===== src/rtl/prog_fill_ctrl_if.sv =====
// Backing-RAM read handshake between the fill controller (master) and the
// program memory (slave).
interface prog_fill_ctrl_if #(
    parameter int AW = 10
);
    logic          mem_req;
    logic [AW-1:0] mem_addr;
    logic          mem_ack;
    logic [31:0]   mem_rdata;

    modport master (
        output mem_req,
        output mem_addr,
        input  mem_ack,
        input  mem_rdata
    );

    modport slave (
        input  mem_req,
        input  mem_addr,
        output mem_ack,
        output mem_rdata
    );
endinterface


===== src/rtl/prog_fill_ctrl.sv =====
// Two-bank switching program cache fill controller: demand fills on a miss and
// next-line prefetch when the last word of the active line is fetched.
module prog_fill_ctrl #(
    parameter int LINE_WORDS = 8,
    parameter int AW         = 10
) (
    input  logic                            clk,
    input  logic                            Reset,
    input  logic                            fetch_req,
    input  logic [AW-1:0]                   fetch_addr,
    output logic                            hit,
    output logic                            hit_bank,
    output logic [$clog2(LINE_WORDS)-1:0]   hit_idx,
    output logic                            stall,
    prog_fill_ctrl_if.master                mem,
    output logic                            fill_we,
    output logic                            fill_bank,
    output logic [$clog2(LINE_WORDS)-1:0]   fill_idx,
    output logic [31:0]                     fill_data
);
    localparam int OW = $clog2(LINE_WORDS);
    localparam int TW = AW - OW;
    localparam logic [OW-1:0] LAST_BEAT = OW'(LINE_WORDS - 1);

    typedef enum logic [1:0] {
        ST_IDLE     = 2'd0,
        ST_DEMAND   = 2'd1,
        ST_PREFETCH = 2'd2
    } state_t;

    state_t                 state_r, state_nxt_s;
    logic [1:0][TW-1:0]     tag_r, tag_nxt_s;
    logic [1:0]             valid_r, valid_nxt_s;
    logic                   k_r, k_nxt_s;
    logic                   tgt_bank_r, tgt_bank_nxt_s;
    logic [TW-1:0]          tgt_line_r, tgt_line_nxt_s;
    logic [OW-1:0]          beat_r, beat_nxt_s;

    logic [TW-1:0]          fetch_line_s;
    logic [TW-1:0]          next_line_s;
    logic [1:0]             match_s;
    logic                   hit_s;
    logic                   hit_bank_s;
    logic                   miss_s;
    logic                   next_res_s;
    logic                   busy_s;
    logic                   beat_done_s;
    logic                   victim_s;

    assign fetch_line_s = fetch_addr[AW-1:OW];
    assign next_line_s  = fetch_line_s + TW'(1);
    assign match_s[0]   = valid_r[0] && (tag_r[0] == fetch_line_s);
    assign match_s[1]   = valid_r[1] && (tag_r[1] == fetch_line_s);
    assign hit_s        = fetch_req && (match_s != 2'b00);
    assign hit_bank_s   = match_s[1];
    assign miss_s       = fetch_req && !hit_s;
    assign next_res_s   = (valid_r[0] && (tag_r[0] == next_line_s)) ||
                          (valid_r[1] && (tag_r[1] == next_line_s));
    assign busy_s       = (state_r != ST_IDLE);
    assign beat_done_s  = busy_s && mem.mem_ack;
    assign victim_s     = ~k_r;

    assign hit          = hit_s;
    assign hit_bank     = hit_bank_s;
    assign hit_idx      = fetch_addr[OW-1:0];
    assign stall        = miss_s;

    assign mem.mem_req  = busy_s;
    assign mem.mem_addr = busy_s ? {tgt_line_r, beat_r} : {AW{1'b0}};

    assign fill_we      = beat_done_s;
    assign fill_bank    = tgt_bank_r;
    assign fill_idx     = beat_r;
    assign fill_data    = mem.mem_rdata;

    // Next-state and fill bookkeeping; the filling bank is held invalid so it never hits.
    always_comb begin
        state_nxt_s    = state_r;
        tag_nxt_s      = tag_r;
        valid_nxt_s    = valid_r;
        tgt_bank_nxt_s = tgt_bank_r;
        tgt_line_nxt_s = tgt_line_r;
        beat_nxt_s     = beat_r;
        if (hit_s) begin
            k_nxt_s = hit_bank_s;
        end else begin
            k_nxt_s = k_r;
        end

        case (state_r)
            ST_IDLE: begin
                if (miss_s) begin
                    state_nxt_s             = ST_DEMAND;
                    tgt_bank_nxt_s          = victim_s;
                    tgt_line_nxt_s          = fetch_line_s;
                    valid_nxt_s[victim_s]   = 1'b0;
                    tag_nxt_s[victim_s]     = fetch_line_s;
                    beat_nxt_s              = {OW{1'b0}};
                end else if (hit_s && (fetch_addr[OW-1:0] == LAST_BEAT) && !next_res_s) begin
                    state_nxt_s             = ST_PREFETCH;
                    tgt_bank_nxt_s          = ~hit_bank_s;
                    tgt_line_nxt_s          = next_line_s;
                    valid_nxt_s[~hit_bank_s] = 1'b0;
                    tag_nxt_s[~hit_bank_s]  = next_line_s;
                    beat_nxt_s              = {OW{1'b0}};
                end else begin
                    state_nxt_s = ST_IDLE;
                end
            end
            ST_DEMAND, ST_PREFETCH: begin
                if (beat_done_s) begin
                    if (beat_r == LAST_BEAT) begin
                        valid_nxt_s[tgt_bank_r] = 1'b1;
                        state_nxt_s             = ST_IDLE;
                        beat_nxt_s              = {OW{1'b0}};
                    end else if ((state_r == ST_PREFETCH) && miss_s &&
                                 (fetch_line_s != tgt_line_r)) begin
                        // Redirect the prefetch bank to the demanded line once the beat lands.
                        state_nxt_s             = ST_DEMAND;
                        tgt_line_nxt_s          = fetch_line_s;
                        tag_nxt_s[tgt_bank_r]   = fetch_line_s;
                        beat_nxt_s              = {OW{1'b0}};
                    end else begin
                        beat_nxt_s = beat_r + OW'(1);
                    end
                end else begin
                    beat_nxt_s = beat_r;
                end
            end
            default: begin
                state_nxt_s = ST_IDLE;
            end
        endcase
    end

    // State register with asynchronous reset; a reset mid-fill abandons the line.
    always_ff @(posedge clk or negedge Reset) begin
        if (!Reset) begin
            state_r    <= ST_IDLE;
            tag_r[0]   <= {TW{1'b0}};
            tag_r[1]   <= TW'(1);
            valid_r    <= 2'b00;
            k_r        <= 1'b0;
            tgt_bank_r <= 1'b0;
            tgt_line_r <= {TW{1'b0}};
            beat_r     <= {OW{1'b0}};
        end else begin
            state_r    <= state_nxt_s;
            tag_r      <= tag_nxt_s;
            valid_r    <= valid_nxt_s;
            k_r        <= k_nxt_s;
            tgt_bank_r <= tgt_bank_nxt_s;
            tgt_line_r <= tgt_line_nxt_s;
            beat_r     <= beat_nxt_s;
        end
    end
endmodule

===== src/flat_wrapper.sv =====
// flat-port wrapper written by rule: the top's interface ports become plain ports
module prog_fill_ctrl_flat 
#(
    parameter int LINE_WORDS = 8,
    parameter int AW         = 10
)
  (clk, Reset, fetch_req, fetch_addr, hit, hit_bank, hit_idx, stall, fill_we, fill_bank, fill_idx, fill_data, mem_mem_req, mem_mem_addr, mem_mem_ack, mem_mem_rdata);
  prog_fill_ctrl_if #(.AW(AW)) mem_i ();
  input  logic clk;
  input  logic Reset;
  input  logic fetch_req;
  input  logic [AW-1:0] fetch_addr;
  output logic hit;
  output logic hit_bank;
  output logic [$clog2(LINE_WORDS)-1:0] hit_idx;
  output logic stall;
  output logic fill_we;
  output logic fill_bank;
  output logic [$clog2(LINE_WORDS)-1:0] fill_idx;
  output logic [31:0] fill_data;
  output wire logic [$bits(mem_i.mem_req)-1:0] mem_mem_req;
  output wire logic [$bits(mem_i.mem_addr)-1:0] mem_mem_addr;
  input wire logic [$bits(mem_i.mem_ack)-1:0] mem_mem_ack;
  input wire logic [$bits(mem_i.mem_rdata)-1:0] mem_mem_rdata;
  assign mem_mem_req = mem_i.mem_req;
  assign mem_mem_addr = mem_i.mem_addr;
  assign mem_i.mem_ack = mem_mem_ack;
  assign mem_i.mem_rdata = mem_mem_rdata;
  prog_fill_ctrl #(.LINE_WORDS(LINE_WORDS), .AW(AW)) u_core (.clk(clk), .Reset(Reset), .fetch_req(fetch_req), .fetch_addr(fetch_addr), .hit(hit), .hit_bank(hit_bank), .hit_idx(hit_idx), .stall(stall), .mem(mem_i), .fill_we(fill_we), .fill_bank(fill_bank), .fill_idx(fill_idx), .fill_data(fill_data));
endmodule

===== config.mk =====
export PLATFORM = ihp-sg13g2
export DESIGN_NAME = prog_fill_ctrl_flat
export DESIGN_NICKNAME = d
export VERILOG_FILES = /design/src/rtl/prog_fill_ctrl_if.sv /design/src/rtl/prog_fill_ctrl.sv /design/src/flat_wrapper.sv
export SDC_FILE = /design/constraint.sdc
export NUM_CORES = 1
export LEC_CHECK = 0
export ABC_AREA = 0
export BUFFER_PORTS_ARGS = -buffer_cell sg13g2_buf_2
export CAP_MARGIN = 20
export CORE_MARGIN = 30
export CORE_UTILIZATION = 45
export CTS_BUF_LIST = sg13g2_buf_2
export CTS_CLUSTER_SIZE = 7
export DETAILED_ROUTE_END_ITERATION = 8
export GPL_TIMING_DRIVEN = 0
export PLACE_DENSITY_LB_ADDON = 0.25
export SLEW_MARGIN = 5
export SYNTH_ARGS = -nofsm -noshare
export SYNTH_HDL_FRONTEND = slang
export SYNTH_SLANG_ARGS = --single-unit

===== constraint.sdc =====
create_clock -name clk -period 5.5 [get_ports clk]
set_clock_uncertainty 0.15 [all_clocks]
set_input_delay 1.375 -clock clk [delete_from_list [all_inputs] [get_ports clk]]
set_output_delay 1.375 -clock clk [all_outputs]
set_load 0.01 [all_outputs]

After elaboration in Yosys (flattened, before gate mapping):

Index checks and enable logic that the tools add are counted.

* register bits after elaboration: 30
* input bits: 46
* output and inout port bits: 54
* logic and storage cells: 113

* bitwise logic cells: 7
* muxes and demuxes: 47
* reductions and logical operators: 28
* $add $sub $neg: 2
* eq/ne operators: 15
* $lt $le $gt $ge: 6

Operators by type and width (count)
* $mux 14: 5
* $mux 7: 8
* $bwmux 14: 3
* $eq 7x7->1: 4
* $pmux 14 s2: 1
* $demux 7 s1: 3
* $mux 2: 9
* $mux 3: 5
* $logic_and 1x1->1: 14
* $pmux 7 s2: 1
* $mux 10: 1
* $pmux 2 s2: 2
* $reduce_bool 2->1: 4
* $add 7x1->7 const B: 1
* $ne 7x7->1: 1
* $eq 3x3->1 const B: 2
* $lt 1x2->1 const B: 3
* $ne 3x1->1 const B: 2
* $pmux 3 s2: 1
* $mux 1: 5
* $reduce_and 5->1: 1
* $and 2x2->2: 2
* $ne 2x1->1 const B: 2
* $ne 2x2->1 const B: 2
* other kinds (15): 23

Longest topological paths before layout:

Gate-level depths: netlist of the first run.

* word-level depth: 12
* gate-level depth with buffers: 11
* gate-level depth less buffers: 8

Least setup slack after synthesis of the first run:

OpenSTA, ideal clock, no wires.

* path type: input-to-output
* start point: input port fetch_addr[9]
* end point: output port stall
* buffers on the path: 2
* slack: 1.935 ns
* arrival: 2.040 ns
* data required time: 3.975 ns
* cell stages on the path: 5
* path through: buf_8 > xnor2_1 > and4_1 > a221oi_1 > buf_4

* word-level cells in the longest chain between the ends: 6
* elaborated cells on any way between the ends: 8
* those cells by class: eq/ne (2); reduce/logical (6)

RTL lines
* start, declared: line flat_wrapper.sv:12 `input logic [AW-1:0] fetch_addr;`
* $eq 7x7->1, on equally long branches: line prog_fill_ctrl.sv:52, prog_fill_ctrl.sv:53
* $logic_and 1x1->1, on equally long branches: line prog_fill_ctrl.sv:52, prog_fill_ctrl.sv:53
* $reduce_bool 2->1 (*): line prog_fill_ctrl.sv:54 `assign hit_s = fetch_req && (match_s != 2'b00);`
* $logic_and 1x1->1 (*): line prog_fill_ctrl.sv:54
* $logic_not 1->1 (*): line prog_fill_ctrl.sv:56 `assign miss_s = fetch_req && !hit_s;`
* $logic_and 1x1->1 (*): line prog_fill_ctrl.sv:56
* end, declared: line flat_wrapper.sv:16 `output logic stall;`

Mark *: on every way between the ends. The rest lies on a longest branch, timed or not.

Worst setup path in the final report of the first run:

* start point: input port fetch_addr[5]
* end point: output port stall

Same word-level chain as after synthesis.

==> results of run 1 <==
[worst paths after layout]
check / start / endpoint / depth (start not counted)
max: fetch_addr[5] / stall / 9
min: u_core.tag_r[6] / u_core.tag_r[6] / 1
max reg2reg: u_core.tag_r[6] / u_core.tgt_line_r[3] / 9
min in group asynchronous: Reset / u_core.tag_r[4] / 2
max in group asynchronous: Reset / u_core.tag_r[9] / 4
min reg2reg: u_core.tag_r[6] / u_core.tag_r[6] / 1
[layout by cell type (no fill, tap or decap), types with 3 or more instances in the layout]
cell and n:
nor2_1 25, or3_1 4, and3_1 4, nand2b_1 11, nor4_1 3, and4_1 4
nand3_1 13, inv_1 15, nor3_1 9, a21oi_1 10, nand3b_1 3, and2_1 9
mux2_1 18, nor2b_1 14, o21ai_1 13, a21o_1 21, xor2_1 21, or2_1 3
buf_2 77, buf_1 62, xnor2_1 10, dfrbpq_1 30, a22oi_1 6, a221oi_1 10
nand2_1 23
[state kept, by name, summed over array words and instances (netlist names)]
signal / count
u_core.k_r: 1
u_core.tag_r: 14
u_core.tgt_line_r: 7
u_core.valid_r: 2
u_core.fill_bank: 1
u_core.fill_idx: 3
u_core.state_r: 2
[power by group]
| group | internal (mW) | switching, mW | total [mW] |
|---|---|---|---|
| combinational | 0.179 | 0.171 | 0.351 |
| sequential | 0.412 | 0.0526 | 0.464 |
| clock | 0.0331 | 0.0538 | 0.0872 |
[critical path, stage by stage]
cell	delay, ps
buf_2	70
buf_8	70
buf_1	180
xnor2_1	170
and4_1	160
a221oi_1	230
buf_4	160
buf_1	160
buf_2	130
[through the flow]
| step | power (mW) | std cells | hold WS, ps |
|---|---|---|---|
| 2_1_floorplan | 0.699 | 341 | 132 |
| 3_3_place_gp | 0.810 | 405 | 156 |
| 3_5_place_dp | 0.823 | 421 | 160 |
| 4_1_cts | 0.910 | 432 | 175 |
| 5_1_grt | 0.960 | 432 | 185 |
| 6_report | 0.902 | 432 | 174 |
[layer usage]
layer,vias to the layer above,wire [um],GRT usage (%)
Metal5,-,26,0
Metal4,2,493,0.103
Metal3,77,5230,9.58
Metal2,1127,6780,16.5
Metal1,1339,-,-
[cell families (layout without fill, tap and decap cells)]
logic type / count (synthesis) / count (layout) / synth area share [%]
buffers and inverters: 68 / 159 / 11.9
XOR/XNOR: 31 / 31 / 9.49
AO/OA/AOI/OAI: 62 / 62 / 15.1
AND/OR/NAND/NOR: 132 / 132 / 25.7
multiplexers: 18 / 18 / 6.89
flip-flops: 30 / 30 / 31.0
[cell type report]
cell class,instances,area share (%)
repair buffers,80,12.6
flip-flops and latches,30,26.6
clock inverters,2,0.197
clock buffers,9,1.48
plain buffers,55,8.89
inverters,13,1.28
multi-input cells,243,49.0
==> impl_metrics.toml, run 1 <==
[finish]
utilization_pct = 53.0
nets = 478
area_growth_pct = 16.6
ff_latch_area_um2 = 1470
stdcell_area_um2 = 5530
multiInputGateArea_um2 = 2710
fill_cells = 630
drive_gt1_share_pct = 20.1
antenna_cells = 0

[synth]
avgSynthCellArea_um2 = 13.9
synth_area_leader_cell = "dfrbpq_1"
syn-cell-area_um2 = 4740
ys_ff_latch = 30
yosysWarnings = 1
synth_cells = 341
synth_nets = 387
synth_most_common_cell = "buf_1"
synth_top_cells_by_count = "buf_1, dfrbpq_1, nor2_1"
ys_seq_area_share_pct = 31.0
synth_area_leaders = "dfrbpq_1, buf_1, mux2_1, xor2_1, a21o_1"
synth_cell_type_count = 33
synth_ff_type = "dfrbpq_1"
synth_top_area_share_pct = 31.0

[route]
drtIter0Drc = 112
wl_um = 12500
dr.pass1.iters = 4
drc = 0
vias = 2545
drtAntennaViolNets = 0
post_drt_via_cell_ratio = 5.89
wire_per_inst_um = 29.0

[critical_path]
cp.arrival_ps = 2730
start_kind = "input pin"
critPathRequiredTime_ps = 3970
worstSetupPathType = "input pin to output port"
end_kind = "output port"
reg2reg_slack_ps = 3320
crit_path_max_fanout = 8

[clock_tree]
numCtsBuffers = 9
cts.sinks = 30
path_clk_slew_ps = 50
cts.root.buffer_cell = "buf_2"
htree_num_levels = 3
cts_tree = "done"
clock_path_buffers = 2
ctsHoldBuffers = 0
post-cts-setup-buffers = 0
cts_resized = 0
clk_latency_ps = 250

[timing]
rsz0062_at_grt = "false"
finalHoldViolCount = 0
min_period_over_period_pct = 77.3
period_minus_slack_ps = 4250
fin_tns_setup_ps = 0
timing.final.ws_setup_ps = 1250
finalMaxSlewViolations = 0
worstMarginPinSlew_ps = 386
fmax_mhz = 235
setup_violations = 0
drv_fanout = 0
slew_headroom_pct = 84.6

[die]
dieArea_um2 = 26500
placeableCoreArea_um2 = 10400
die_w_um = 163
num_rows = 27
die_y_um = 163
num_tap_cells = 0
ios = 100
initial_core_util_pct = 45.5

[run]
drv_cap = 0

[grt]
grtUsageTotal_pct = 6.35
antenna_found_initial = 0
overflow = 0
grt_start_max_net_pins = 9
grt_pass1_wl_um = 18300
grt_pass1_vias = 2517

[power_and_ir_drop]
peakVddDrop_mv = 1.78
power.density_nw_per_um2 = 163
p_leak_nw = 330

[place]
gp_congestion = 0.553
pre_cts_slack_ps = 1250
dp_hpwl_um = 10500
place_area_um2 = 5440
portBuffers = 64

[status]
status = "completed"

[hold_path]
holdCritPathClass = "register to register"
No activity file was read; power rests on OpenSTA's default activity.
==> inputs of run 2 (changes only) <==
- ABC_AREA: 0 -> 1
- clock period: 5.5 -> 3.68 ns (I/O delays scaled with it)
==> run 2 against run 1 <==
  * Non-clock buffer count fell by 12
  * First-iteration DRC count rose by 73%
  * Area after synthesis fell by 2.8%
  * Global-route usage rose by 0.21 points
  * Critical path type unchanged
  * Critical endpoint unchanged
  * Sequential cell count did not move
  * Final cell count rose by 10%
==> impl_metrics.toml, run 2 <==
[status]
status = "completed"

[place]
place_area_um2 = 5270
dp_cells = 464
pre_cts_slack_ps = 696
portBuffers = 61
dp_hpwl_um = 10800
gp_congestion = 0.562

[die]
num_rows = 26
die_y_um = 161
ios = 100
die_w_um = 161
dieArea_um2 = 26000
num_tap_cells = 0
initial_core_util_pct = 46.6
placeableCoreArea_um2 = 9910

[clock_tree]
post-cts-setup-buffers = 0
cts.sinks = 30
clk_latency_ps = 250
cts_tree = "done"
htree_num_levels = 3
path_clk_slew_ps = 50
cts.root.buffer_cell = "buf_2"
ctsHoldBuffers = 0
numCtsBuffers = 9
cts_resized = 0
clock_path_buffers = 2

[timing]
worstMarginPinSlew_ps = 365
slew_headroom_pct = 85.4
finalHoldViolCount = 0
setup_violations = 0
fin_tns_setup_ps = 0
min_period_over_period_pct = 79.3
timing.hold.ws_ps = 150
period_minus_slack_ps = 2920
rsz0062_at_grt = "false"
timing.final.ws_setup_ps = 760
drv_fanout = 0
fmax_mhz = 342
finalMaxSlewViolations = 0

[grt]
grt_use_metal2_pct = 15.5
grt_pass1_wl_um = 18800
grt_most_used_layer = "Metal2"
overflow = 0
use_metal4_pct = 0.121
grt_start_max_net_pins = 9
grt_pass1_vias = 2686
antenna_found_initial = 0
grtUsagemetal3_pct = 11.1
grtUsageTotal_pct = 6.56

[synth]
synth_top_area_share_pct = 31.9
synth_cell_type_count = 26
synth_most_common_cell = "nand2_1"
yosysWarnings = 1
avgSynthCellArea_um2 = 11.9
synth_ff_type = "dfrbpq_1"
synth_nets = 435
ys_seq_area_share_pct = 31.9
synth_area_leaders = "dfrbpq_1, nand2_1, nor2_1, xnor2_1, buf_1"
ys_ff_latch = 30
synth_area_leader_cell = "dfrbpq_1"
synth_cells = 389
synth_top_cells_by_count = "nand2_1, nor2_1, buf_1"
syn-cell-area_um2 = 4610

[finish]
largest_reg_flops = 14
area_growth_pct = 16.2
nets = 521
drive_gt1_share_pct = 20.4
stdcell_area_um2 = 5360
layout_commonest_cell = "nand2_1"
finalNonFillerCells = 475
utilization_pct = 54.1
largest-register = "u_core.tag_r"
antenna_cells = 0
mostFrequentLayoutCells = "nand2_1, buf_2, buf_1, nor2_1, inv_1"

[critical_path]
crit_buf_inv = 3
crit_slowest_cell = "buf_1"
worstSetupPathType = "input pin to output port"
start_kind = "input pin"
end_kind = "output port"
cpMostUsedCell = "nand2_2"
cp.arrival_ps = 1850
critical-path-top-delay-family = "simple AND/OR/NAND/NOR gates"
slowest_delay_ps = 190
cp_cell_sequence = "buf_8 > xnor2_1 > nand2_1 > nor2_1 > nand2_2 > buf_1 > nand2_2 > nor2_2 > buf_2"
crit_path_max_fanout = 8
critPathRequiredTime_ps = 2610

[route]
drtAntennaViolNets = 0
drtIter0Drc = 194
wl_um = 12800
drc = 0
vias = 2720
dr.pass1.iters = 4
wire_per_inst_um = 26.9
post_drt_via_cell_ratio = 5.73

[power_and_ir_drop]
power_mw = 1.47
p_leak_nw = 308
pwr-share-comb_pct = 44.3
peakVddDrop_mv = 4.31
p_seq_share_pct = 47.1
p_sw_share_pct = 36.2
netSwitchingPower_uw = 533
p_clk_share_pct = 8.6
p_int_uw = 941
power.density_nw_per_um2 = 275

[run]
drv_cap = 0

[hold_path]
holdCritPathClass = "register to register"
run 2: per-layer routing:
metal / share of wire (%) / routed length [um] / up-vias
Metal5: 0.039 / 5 / -
Metal4: 4.1 / 527 / 2
Metal3: 47 / 5990 / 83
Metal2: 49 / 6280 / 1228
Metal1: - / - / 1407
run 2: tightest hold or removal path: stages (launching register included):
cell and delay [ps]:
dfrbpq_1 190, nand2_1 40, nand2_1 40
run 2: logic make-up (layout without fill, tap and decap cells):
family	count (synthesis)	count (layout)	share of synthesized area, %
AND/OR/NAND/NOR	214	214	38.2
XOR/XNOR	25	25	7.87
flip-flops	30	30	31.9
AO/OA/AOI/OAI	36	36	7.35
buffers and inverters	84	170	14.7
run 2: area by class of cell:
| type | count | area (um2) |
|---|---|---|
| buffer | 48 | 472 |
| multi-input combinational | 275 | 2460 |
| sequential | 30 | 1470 |
| fill | 598 | 4550 |
| inverter | 36 | 207 |
| timing repair buffer | 75 | 655 |
| clock inverter | 2 | 10.9 |
| clock buffer | 9 | 81.6 |
run 2: final timing paths:
check / from / endpoint / slack [ps] / cells past startpoint
min: u_core.tag_r[4] / u_core.tag_r[4] / 150 / 2
min in group asynchronous: Reset / u_core.valid_r[1] / 800 / 2
max in group asynchronous: Reset / u_core.tgt_line_r[5] / 2000 / 4
min reg2reg: u_core.tag_r[4] / u_core.tag_r[4] / 150 / 2
max reg2reg: u_core.tag_r[13] / u_core.tag_r[10] / 1470 / 15
max: fetch_addr[9] / stall / 760 / 9
run 2: power groups by stage:
| stage | sequential [mW] | clock (mW) | combinational (mW) |
|---|---|---|---|
| final | 0.694 | 0.127 | 0.653 |
| after floorplan | 0.686 | 0 | 0.442 |
| after detailed placement | 0.702 | 0 | 0.647 |
| after CTS | 0.695 | 0.131 | 0.653 |
| after global routing | 0.706 | 0.145 | 0.722 |
| after global placement | 0.699 | 0 | 0.617 |
